==> config.mk <==
export PLATFORM = ihp-sg13g2
export DESIGN_NAME = fetch_pc_unit
export DESIGN_NICKNAME = d
export VERILOG_FILES = /design/src/rtl/arm_core_pkg.sv /design/src/rtl/pc_target_calc.sv /design/src/rtl/fetch_pc_unit.sv
export SDC_FILE = /design/constraint.sdc
export NUM_CORES = 1
export LEC_CHECK = 0
export BUFFER_PORTS_ARGS = -buffer_cell sg13g2_buf_2
export CORE_ASPECT_RATIO = 0.9
export CORE_UTILIZATION = 45
export DETAILED_ROUTE_END_ITERATION = 8
export GPL_TIMING_DRIVEN = 0
export PLACE_DENSITY = 0.7
export SYNTH_ARGS = -nofsm -noshare
export SYNTH_HDL_FRONTEND = slang
export SYNTH_SLANG_ARGS = --single-unit
==> constraint.sdc <==
create_clock -name clk -period 2.9 [get_ports clk]
set_input_delay 0.29 -clock clk [delete_from_list [all_inputs] [get_ports clk]]
set_output_delay 0.29 -clock clk [all_outputs]
set_load 0.01 [all_outputs]
==> src/rtl/arm_core_pkg.sv <==
// Shared definitions for the ARM-style core front end: fetch state encoding,
// PC step constants and the branch target helper.
package arm_core_pkg;

  typedef enum logic [1:0] {
    StIdle,
    StFetch,
    StHold,
    StDrain
  } state_e;

  localparam logic [31:0] PC_INCR         = 32'd4;
  localparam logic [31:0] R15_READ_OFFSET = 32'd8;

  // Offset is a signed word count; the result wraps modulo 2^32.
  function automatic logic [31:0] branch_target(input logic [31:0] pc,
                                                input logic [23:0] offset24);
    return pc + R15_READ_OFFSET + {{6{offset24[23]}}, offset24, 2'b00};
  endfunction

endpackage

==> src/rtl/pc_target_calc.sv <==
// Combinational PC arithmetic: branch target, word-aligned R15 write target
// and the PC+8 value read back as R15.
module pc_target_calc
  import arm_core_pkg::*;
(
  input  logic [31:0] instr_pc_i,
  input  logic [23:0] branch_offset_i,
  input  logic [31:0] reg_pc_data_i,
  output logic [31:0] branch_target_o,
  output logic [31:0] reg_target_o,
  output logic [31:0] pc_plus8_o
);

  always_comb begin
    branch_target_o = branch_target(instr_pc_i, branch_offset_i);
    reg_target_o    = {reg_pc_data_i[31:2], 2'b00};
    pc_plus8_o      = instr_pc_i + R15_READ_OFFSET;
  end

endmodule

==> src/rtl/fetch_pc_unit.sv <==
// Program counter owner and instruction fetcher: req/ack fetch from imem,
// valid/ready hand-off to decode, branch and R15-write redirects.
module fetch_pc_unit
  import arm_core_pkg::*;
#(
  parameter logic [31:0] RESET_PC = 32'h0000_0000
) (
  input  logic        clk,
  input  logic        reset,
  output logic        imem_req,
  output logic [31:0] imem_addr,
  input  logic        imem_ack,
  input  logic [31:0] imem_rdata,
  output logic [31:0] instr,
  output logic [31:0] instr_pc,
  output logic        instr_valid,
  input  logic        instr_ready,
  input  logic        branch_taken,
  input  logic [23:0] branch_offset,
  input  logic        branch_link,
  input  logic        reg_pc_write,
  input  logic [31:0] reg_pc_data,
  output logic [31:0] pc_plus8,
  output logic [31:0] link_addr,
  output logic        link_valid
);

  state_e      state_q, state_d;
  logic [31:0] fetch_pc_q, fetch_pc_d;
  logic [31:0] redirect_pc_q, redirect_pc_d;
  logic [31:0] instr_q, instr_d;
  logic [31:0] instr_pc_q, instr_pc_d;
  logic        instr_valid_q, instr_valid_d;
  logic [31:0] link_addr_q, link_addr_d;
  logic        link_valid_q, link_valid_d;

  logic [31:0] br_target;
  logic [31:0] reg_target;

  pc_target_calc u_pc_target_calc (
    .instr_pc_i      (instr_pc_q),
    .branch_offset_i (branch_offset),
    .reg_pc_data_i   (reg_pc_data),
    .branch_target_o (br_target),
    .reg_target_o    (reg_target),
    .pc_plus8_o      (pc_plus8)
  );

  always_comb begin
    state_d       = state_q;
    fetch_pc_d    = fetch_pc_q;
    redirect_pc_d = redirect_pc_q;
    instr_d       = instr_q;
    instr_pc_d    = instr_pc_q;
    instr_valid_d = instr_valid_q;
    link_addr_d   = link_addr_q;
    link_valid_d  = 1'b0;

    unique case (state_q)
      StIdle: state_d = StFetch;

      StFetch: begin
        if (reg_pc_write) begin
          // An ack in the same cycle is simply dropped; refetch from the target.
          if (imem_ack) begin
            fetch_pc_d = reg_target;
          end else begin
            redirect_pc_d = reg_target;
            state_d       = StDrain;
          end
        end else if (imem_ack) begin
          instr_d       = imem_rdata;
          instr_pc_d    = fetch_pc_q;
          instr_valid_d = 1'b1;
          fetch_pc_d    = fetch_pc_q + PC_INCR;
          state_d       = StHold;
        end
      end

      StHold: begin
        if (reg_pc_write) begin
          // R15 write beats a simultaneous branch and kills any link pulse.
          instr_valid_d = 1'b0;
          fetch_pc_d    = reg_target;
          state_d       = StFetch;
        end else if (instr_ready) begin
          instr_valid_d = 1'b0;
          state_d       = StFetch;
          if (branch_taken) begin
            fetch_pc_d = br_target;
            if (branch_link) begin
              link_valid_d = 1'b1;
              link_addr_d  = instr_pc_q + PC_INCR;
            end
          end
        end
      end

      StDrain: begin
        if (reg_pc_write) begin
          redirect_pc_d = reg_target;
        end
        if (imem_ack) begin
          fetch_pc_d = reg_pc_write ? reg_target : redirect_pc_q;
          state_d    = StFetch;
        end
      end

      default: state_d = StIdle;
    endcase
  end

  always_ff @(posedge clk) begin
    if (reset) begin
      state_q       <= StIdle;
      fetch_pc_q    <= RESET_PC;
      redirect_pc_q <= '0;
      instr_q       <= '0;
      instr_pc_q    <= '0;
      instr_valid_q <= 1'b0;
      link_addr_q   <= '0;
      link_valid_q  <= 1'b0;
    end else begin
      state_q       <= state_d;
      fetch_pc_q    <= fetch_pc_d;
      redirect_pc_q <= redirect_pc_d;
      instr_q       <= instr_d;
      instr_pc_q    <= instr_pc_d;
      instr_valid_q <= instr_valid_d;
      link_addr_q   <= link_addr_d;
      link_valid_q  <= link_valid_d;
    end
  end

  always_comb begin
    imem_req  = (state_q == StFetch) || (state_q == StDrain);
    imem_addr = imem_req ? fetch_pc_q : '0;
  end

  assign instr       = instr_q;
  assign instr_pc    = instr_pc_q;
  assign instr_valid = instr_valid_q;
  assign link_addr   = link_addr_q;
  assign link_valid  = link_valid_q;

endmodule

Word-level counts from Yosys, hierarchy flattened
Index checks and enable logic that the tools add are counted.

storage, ports and cells
  bits of input ports = 95
  word-level logic and storage cells = 66
  register bits after elaboration = 164

operators by class
  equal/unequal tests = 12
  reductions and logical operators = 12
  bitwise gates (word level) = 4
  muxes and demuxes = 26
  $add $sub $neg = 4

operator list
  cell                     count
  $mux W32                 11
  $pmux W32 S3             1
  $add A32 B3 Y32 const B  2
  $pmux W32 S2             1
  $add A32 B32 Y32         1
  $add A32 B4 Y32 const B  1
  $mux W2                  6
  $ne A3 B3 Y1 const B     4
  $ne A2 B2 Y1 const B     5
  $reduce_and A5 Y1        2
  $pmux W2 S4              1
  $reduce_and A4 Y1        2
  $reduce_and A3 Y1        2
  $mux W1                  5
  $reduce_or A5 Y1         1
  $eq A2 B2 Y1 const B     2
  $not A1 Y1               4
  $reduce_bool A2 Y1       2
  $reduce_bool A3 Y1       1
  $eq A2 B1 Y1 const B     1
  $logic_not A2 Y1         1
  $pmux W1 S2              1
  $logic_or A1 B1 Y1       1

Longest topological paths before layout
Gate-level depths: netlist (run 1).

  depth in word-level cells = 6
  depth in mapped cells = 20

Cells and area by module
From an unflattened synthesis (run 1), not the netlist that was laid out.

second synthesis, totals
  cell total of the unflattened synthesis = 1622
  area, all modules = 22404.3 µm²

modules (own cells, without submodules)
  module          sequential area each (µm²)  instances  area each (µm²)  cells an instance
  fetch_pc_unit   8034.2                      1          17095.8          1106
  pc_target_calc  0.0                         1          5308.4           516

Least setup slack after synthesis (run 1)
Ideal clock, no wire load.

  path kind = register to register
  start point = register instr_pc_q[6] (netlist: instr_pc[6])
  end point = register fetch_pc_q[27]
  stages on the path, launching flop included = 18
  period minus slack after synthesis = 2774 ps
  library setup time = 127 ps
  path slack = 126 ps
  arrival time = 2646 ps
  data required time = 2773 ps
  cell sequence = dfrbpq_1 > buf_16 > nand4_1 > buf_4 > nor4_2 > a221oi_1 > o21ai_1 > and3_2 > and2_1 > a221oi_1 > a221oi_1 > o21ai_1 > a22oi_1 > nor3_1 > nor4_2 > mux2_1 > xnor2_1 > o21ai_1

on the way
  cells in the longest elaborated chain, start to end = 6

RTL lines
  element                 line                  text
  from (decl)             fetch_pc_unit.sv:32   logic [31:0] instr_pc_q, instr_pc_d;
  from (signal assigned)  fetch_pc_unit.sv:128  instr_pc_q <= instr_pc_d;
  $add A32 B4 Y32         arm_core_pkg.sv:18    return pc + R15_READ_OFFSET + {{6{offset24[23]}}, offset24, 2'b00};
  $add A32 B32 Y32        arm_core_pkg.sv:18
  $mux W32                fetch_pc_unit.sv:89   if (branch_taken) begin
  $mux W32                fetch_pc_unit.sv:86   end else if (instr_ready) begin
  $mux W32                fetch_pc_unit.sv:81   if (reg_pc_write) begin
  $pmux W32 S3            fetch_pc_unit.sv:59   unique case (state_q)
  to (signal assigned)    fetch_pc_unit.sv:125  fetch_pc_q <= fetch_pc_d;
  to (decl)               fetch_pc_unit.sv:29   logic [31:0] fetch_pc_q, fetch_pc_d;

No other way between the ends. The select of a mux whose other input is x is not followed.
A chain may end at the register's enable or synchronous reset.

Worst setup path after layout (run 1)
  start point = register instr_pc_q[6] (netlist: instr_pc[6])
  end point = register fetch_pc_q[25]

The elaborated chain is that of the path after synthesis.

==> metrics.md, run 1 <==
| Metric | Value |
|---|---|
| Fin util | 61.0% |
| Initial DRC count | 1048 |
| Number of H-tree levels | 5 |
| Final WL | 63.8 mm |
| TritonCTS clock tree | built |
| Final Cycle Share | 111% |
| Status | finished, violations left |
| Top Ports | 258 |
| Setup_tns | -1.59 ns |
| Power Density | 222 nW/um2 |
| Mapped Cells | 1556 |
| Library cells used by synthesis | 35 |
| ANT cells | 0 |
| Post-synthesis sequential area ratio | 38.3% |
| Clock sinks | 164 |
| Clock latency on the worst-skew pair | 0.37 ns |
| Simple-gate area share of the yosys netlist | 25.6% |
| Final Max Slew Viols | 0 |
| Worst hold path type | in -> reg |
| Clock transition at path regs | 0.03 ns |
| DR vias | 13082 |
| Post-DP HPWL | 49.9 mm |
| Fmax | 0.312 GHz |
| Arrival time of the worst setup path | 3.46 ns |
| Yosys reg bits | 164 |
| Placed Area | 25000 um2 |
| Largest family of logic cells by synthesized area | simple AND/OR/NAND/NOR gates |
| Failing checks | fanout limit, setup timing |
| Placed Cells | 2055 |
| Syn Area/Cell | 13.5 um2 |
| Hold buffers post-CTS | 0 |
| Overflow after GRT | 0 |
| Kind of critical path | reg -> reg |
| Core footprint | 45500 um2 |
| Synth-to-layout area growth | 32.4% |
| Gr usage total | 12.8% |
| CP endpoint kind | register |
| Crit start category | register |
| Endpoints failing setup | 9 |
| Setup WS pre-CTS | -1.05 ns |
| Pleak | 1260 nW |
| Max FO, Critical Path | 7 |
| Initial Util | 46.1% |
| TritonCTS buffer count | 49 |
| Setup ws final | -0.307 ns |
| Final min period | 3.21 ns |
| WL per Instance | 28.9 um |
| Slew @ Worst Pin | 0.406 ns |
| Mux cell area share after synthesis | 0.606% |
| Max-fanout violation count | 1 |
| Synth warnings | 1 |
| # Taps | 0 |
| Max Cap Viol | 0 |
| Largest net degree at the start of global routing | 17 |
| Global-route wire length before repair | 92.1 mm |
| # fillers | 2528 |
| DR pass1 iterations | 5 |
| Row count | 53 |
| Die area | 62900 um2 |
| Final hold viol count | 0 |
| Vias in the first global route | 12670 |
| Unrepaired setup endpoints after global routing | true |
| Max-slew headroom | 83.8% |
| Post-synthesis compound-gate area fraction | 18.1% |
| DRC violations left | 0 |
| Fin cells | 2208 |
| Maximum vdd drop | 0.00481 V |
| Final instance area | 27700 um2 |
| Root Buffer | buf_8 |
| Mapped cell area | 21000 um2 |
| Placer Congestion | 0.573 |
| Final layout net count | 2301 |
| Avg Vias per Cell | 5.92 |
| PortBufs | 239 |
| Clock skew | 0.00767 ns |
| Die height | 240 um |
| Maximum root-to-sink buffer count | 3 |
| Xor and xnor fraction of the mapped netlist area | 9.56% |
| Die width | 262 um |
| Worst Path Required | 3.15 ns |
| Share of post-route cells with drive strength above 1 | 17.5% |
| Initial antenna violation count | 0 |
| Antenna-violating nets left | 0 |
[flip-flops by register name, summed over array words and instances, names as in the netlist]
| signal | count |
|---|---|
| state_q | 2 |
| instr_pc | 32 |
| fetch_pc_q | 32 |
| link_valid | 1 |
| instr_valid | 1 |
| instr | 32 |
| link_addr | 32 |
| redirect_pc_q | 32 |
[cells in the mapped netlist, drive strengths merged]
library cell	instances	area (um2)
a21o	10	127
a21oi	162	1470
a221oi	32	464
a22oi	42	456
and2	46	417
and3	18	229
and4	10	145
buf	161	1350
dfrbpq	164	8030
inv	54	294
mux2	7	127
nand2	321	2330
nand2b	13	118
nand3	36	327
nand3b	6	76.2
nand4	16	174
nor2	103	751
nor2b	12	109
nor3	36	341
nor4	10	142
o21ai	140	1270
or2	10	90.7
or3	5	63.5
or4	3	43.5
tiehi	1	7.26
xnor2	94	1360
xor2	44	639
[logic make-up (layout without fill, tap and decap cells)]
| group | Yosys count | in the layout |
|---|---|---|
| AOI/OAI and AO/OA | 386 | 386 |
| xor gates and xnor gates | 138 | 138 |
| muxes | 7 | 7 |
| DFF | 164 | 164 |
| and+or+nand+nor | 645 | 645 |
| buffers and inverters | 215 | 704 |
| other | 1 | 164 |
[worst max-delay path: stages (launching register included)]
cell,delay [ns]
dfrbpq_2,0.22
buf_16,0.09
buf_16,0.06
nand4_1,0.18
buf_4,0.15
buf_16,0.08
nor2_2,0.05
buf_2,0.10
a221oi_1,0.10
o21ai_1,0.18
and3_1,0.17
a221oi_1,0.05
buf_2,0.12
a221oi_1,0.21
buf_1,0.12
buf_1,0.07
buf_1,0.07
o21ai_1,0.07
nand2b_1,0.06
nand2_1,0.18
a221oi_1,0.18
nor4_2,0.09
buf_8,0.09
buf_1,0.07
xnor2_1,0.12
a221oi_1,0.16
nor2_1,0.07
[what timing repair did]
item,4_1_cts,5_1_grt
resized for setup,46,39
setup endpoints to repair,25,21
gates cloned,0,0
setup buffers,53,61
pin swaps,41,43
[metrics by stage]
| stage | power [W] | hold slack [ns] |
|---|---|---|
| 2_1_floorplan | 0.00350 | 0.255 |
| 3_3_place_gp | 0.00367 | 0.266 |
| 3_5_place_dp | 0.00371 | 0.267 |
| 4_1_cts | 0.00615 | 0.0413 |
| 5_1_grt | 0.00634 | 0.0552 |
| 6_report | 0.00616 | 0.0849 |
[cell type report]
cell class              instances  area (um2)  share of cell area [%]
tie cells                     164        1190                    4.29
multi-input cells            1176       11400                    41.0
flip-flops and latches        164        8040                    29.0
inverters                      54         298                    1.07
clock buffers                  49        1500                    5.42
plain buffers                 156        1360                    4.89
clock inverters                 4        21.8                  0.0785
repair buffers                441        3950                    14.2
[where the power goes]
part           total, W  switching (W)  internal [W]
Combinational  0.000542       0.000344      0.000198
Clock           0.00245       0.000805       0.00164
Sequential      0.00318      0.0000290       0.00315
Total           0.00616        0.00118       0.00498
[routing by layer]
| layer | wire, um | GRT usage [%] |
|---|---|---|
| Metal3 | 29100 | 21.2 |
| Metal5 | 255 | 0.126 |
| Metal2 | 29400 | 29.7 |
| Metal4 | 5080 | 0.956 |
[cell usage in the layout, fill, tap and decap left out, drive strengths merged, types with 32 or more instances in the layout]
cell	netlist	routed
a21oi	162	162
a221oi	32	32
a22oi	42	42
and2	46	46
buf	161	646
dfrbpq	164	164
inv	54	58
nand2	321	321
nand3	36	36
nor2	103	103
nor3	36	36
o21ai	140	140
tiehi	1	164
xnor2	94	94
xor2	44	44
[path summary, 6_finish.rpt]
check / slack, ns / cells after the start / endpoint / start
max reg2reg: -0.31 / 26 / fetch_pc_q[25] / instr_pc[6]
max: -0.31 / 26 / fetch_pc_q[25] / instr_pc[6]
min: 0.08 / 3 / instr[30] / imem_rdata[30]
min reg2reg: 0.28 / 1 / redirect_pc_q[1] / redirect_pc_q[1]
Power figures use the tool's default switching activity.
==> run 2, diff against run 1 <==
--- a/config.mk
+++ b/config.mk
@@ -6,11 +6,14 @@
 export NUM_CORES = 1
 export LEC_CHECK = 0
 export BUFFER_PORTS_ARGS = -buffer_cell sg13g2_buf_2
+export CELL_PAD_IN_SITES_DETAIL_PLACEMENT = 1
+export CELL_PAD_IN_SITES_GLOBAL_PLACEMENT = 2
 export CORE_ASPECT_RATIO = 0.9
-export CORE_UTILIZATION = 45
+export CORE_UTILIZATION = 32
 export DETAILED_ROUTE_END_ITERATION = 8
 export GPL_TIMING_DRIVEN = 0
-export PLACE_DENSITY = 0.7
+export HOLD_SLACK_MARGIN = 0.15
+export PLACE_DENSITY_LB_ADDON = 0.1
 export SYNTH_ARGS = -nofsm -noshare
 export SYNTH_HDL_FRONTEND = slang
 export SYNTH_SLANG_ARGS = --single-unit
==> metrics.md, run 2 (synthesis results as in run 1) <==
| Metric | Value |
|---|---|
| Worst Path Required | 3.15 ns (about the same) |
| Die height | 278 um (was 240 um) |
| Synth-to-layout area growth | 38.5% (was 32.4%) |
| Antenna-violating nets left | 0 (unchanged) |
| Final Cycle Share | 109% (was 111%) |
| Max FO, Critical Path | 6 (was 7) |
| Die width | 305 um (was 262 um) |
| Maximum root-to-sink buffer count | 3 (unchanged) |
| Kind of critical path | reg -> reg (unchanged) |
| Initial DRC count | 664 (was 1048) |
| Unrepaired setup endpoints after global routing | true (unchanged) |
| Placer Congestion | 0.529 (was 0.573) |
| Most common cell after layout, fill and taps aside | nand2_1 (unchanged) |
| Endpoints failing setup | 8 (was 9) |
| Slowest cell on the critical path | a221oi_1 (was dfrbpq_2) |
| Max-fanout violation count | 1 (unchanged) |
| Hold path depth | 4 (was 3) |
| Initial Util | 32.7% (was 46.1%) |
| Arrival time of the worst setup path | 3.41 ns (was 3.46 ns) |
| WHS | 0.221 ns (was 0.0849 ns) |
| CP endpoint kind | register (unchanged) |
| Die area | 84700 um2 (was 62900 um2) |
| Commonest cells after routing, fill and taps aside | 317 x nand2_1, 309 x buf_1, 275 x buf_2 (was 317 x nand2_1, 295 x buf_1, 277 x buf_2) |
| Critical path's largest stage delay | 0.25 ns (was 0.22 ns) |
| R2R depth | 23 (was 26) |
| DR pass1 iterations | 5 (unchanged) |
| ANT cells | 0 (unchanged) |
| Final hold viol count | 0 (unchanged) |
| Total chip power | 0.00626 W (was 0.00616 W) |
| Power Density | 216 nW/um2 (was 222 nW/um2) |
| CP Cell Sequence | buf_16 > buf_16 > nand4_1 > buf_4 > buf_8 > buf_16 > nor2_2 > buf_1 > nor2_1 > and4_1 > or2_2 > a221oi_1 > buf_2 > a221oi_1 > a221oi_1 > o21ai_1 > a22oi_1 > nor3_2 > nor4_2 > buf_8 > mux2_1 > xnor2_1 > o21ai_1 |
| TritonCTS buffer count | 49 (unchanged) |
| Clock transition at path regs | 0.03 ns (about the same) |
| Final WL | 73.7 mm (was 63.8 mm) |
| Maximum vdd drop | 0.00837 V (was 0.00481 V) |
| Final min period | 3.16 ns (was 3.21 ns) |
| Overflow after GRT | 0 (unchanged) |
| Crit start category | register (unchanged) |
| Post-DP HPWL | 58.5 mm (was 49.9 mm) |
| DR vias | 12926 (was 13082) |
| # Taps | 0 (unchanged) |
| WL per Instance | 32.1 um (was 28.9 um) |
| Largest net degree at the start of global routing | 17 (unchanged) |
| Final layout net count | 2385 (was 2301) |
| Slew @ Worst Pin | 0.398 ns (was 0.406 ns) |
| Initial antenna violation count | 0 (unchanged) |
| Max-slew headroom | 84.1% (was 83.8%) |
| PortBufs | 239 (unchanged) |
| Gr usage total | 11.1% (was 12.8%) |
| Avg Vias per Cell | 5.64 (was 5.92) |
| DRC violations left | 0 (unchanged) |
| Clock skew | 0.00782 ns (was 0.00767 ns) |
| Setup ws final | -0.260 ns (was -0.307 ns) |
| Status | finished, violations left (unchanged) |
| Top Ports | 258 (unchanged) |
| TritonCTS clock tree | built (unchanged) |
| Final Max Slew Viols | 0 (unchanged) |
| Max Cap Viol | 0 (unchanged) |
| Row count | 63 (was 53) |
| Worst hold path type | in -> reg (unchanged) |
| Core footprint | 64100 um2 (was 45500 um2) |
| Global-route wire length before repair | 106 mm (was 92.1 mm) |
| Number of H-tree levels | 5 (unchanged) |
| Root Buffer | buf_8 (unchanged) |
| Vias in the first global route | 13600 (was 12670) |
| Pleak | 2140 nW (was 1260 nW) |
| Fmax | 0.316 GHz (was 0.312 GHz) |
| Failing checks | fanout limit, setup timing (unchanged) |
| Clock latency on the worst-skew pair | 0.38 ns (was 0.37 ns) |
| Share of post-route cells with drive strength above 1 | 17.7% (was 17.5%) |
| Clock sinks | 164 (unchanged) |
| Setup WS pre-CTS | -1.19 ns (was -1.05 ns) |
## run 2: final timing paths
kind	to	start	slack, ns
max	fetch_pc_q[31]	instr_pc[6]	-0.26
min	state_q[1]	imem_ack	0.22
max reg2reg	fetch_pc_q[31]	instr_pc[6]	-0.26
min reg2reg	redirect_pc_q[1]	redirect_pc_q[1]	0.28
## run 2: critical path, delay by kind of cell (launching register included)
kind	cells	cell delay (ns)
AO/OA/AOI/OAI	6	0.96
XOR/XNOR	1	0.14
buffers and inverters	8	0.79
flip-flops	1	0.21
multiplexers	1	0.16
AND/OR/NAND/NOR	7	0.76
## run 2: per-stage QoR
step,instances,area (um2),utilization [%],TNS (ns)
6_report,2292,29000,45.3,-1.21
5_1_grt,2292,29000,45.3,-3.84
4_1_cts,2247,28600,44.6,-0.789
3_5_place_dp,2056,25000,39.0,-10.35
3_3_place_gp,1958,24300,37.9,-5.07
2_1_floorplan,1719,22100,-,0
## run 2: power by group
part | switching (W) | internal (W) | total [W]
clock | 0.000825 | 0.00164 | 0.00247
combinational | 0.000368 | 0.000243 | 0.000611
sequential | 0.0000296 | 0.00315 | 0.00318
total | 0.00122 | 0.00503 | 0.00626
## run 2: cell type report
| class | count | area, um2 |
|---|---|---|
| Buffer | 158 | 1410 |
| Clock buffer | 49 | 1500 |
| Clock inverter | 4 | 21.8 |
| Fill cell | 4693 | 35100 |
| Inverter | 54 | 298 |
| Multi-Input combinational cell | 1176 | 11400 |
| Sequential cell | 164 | 8050 |
| Tie cell | 164 | 1190 |
| Timing Repair Buffer | 523 | 5120 |
## run 2: what timing repair did
item                                    CTS  global route
pin swaps                                55            60
hold buffers                             64             0
endpoints found under the hold margin    65             0
resized for setup                        77            25
setup buffers                           111            55
endpoints found under the setup margin   31            20
gates cloned                              0             0
## run 2: per-layer routing
metal	GRT usage [%]	wire length, um
Metal2	26.3	37900
Metal5	0	0
Metal4	0.162	1700
Metal3	18.7	34000
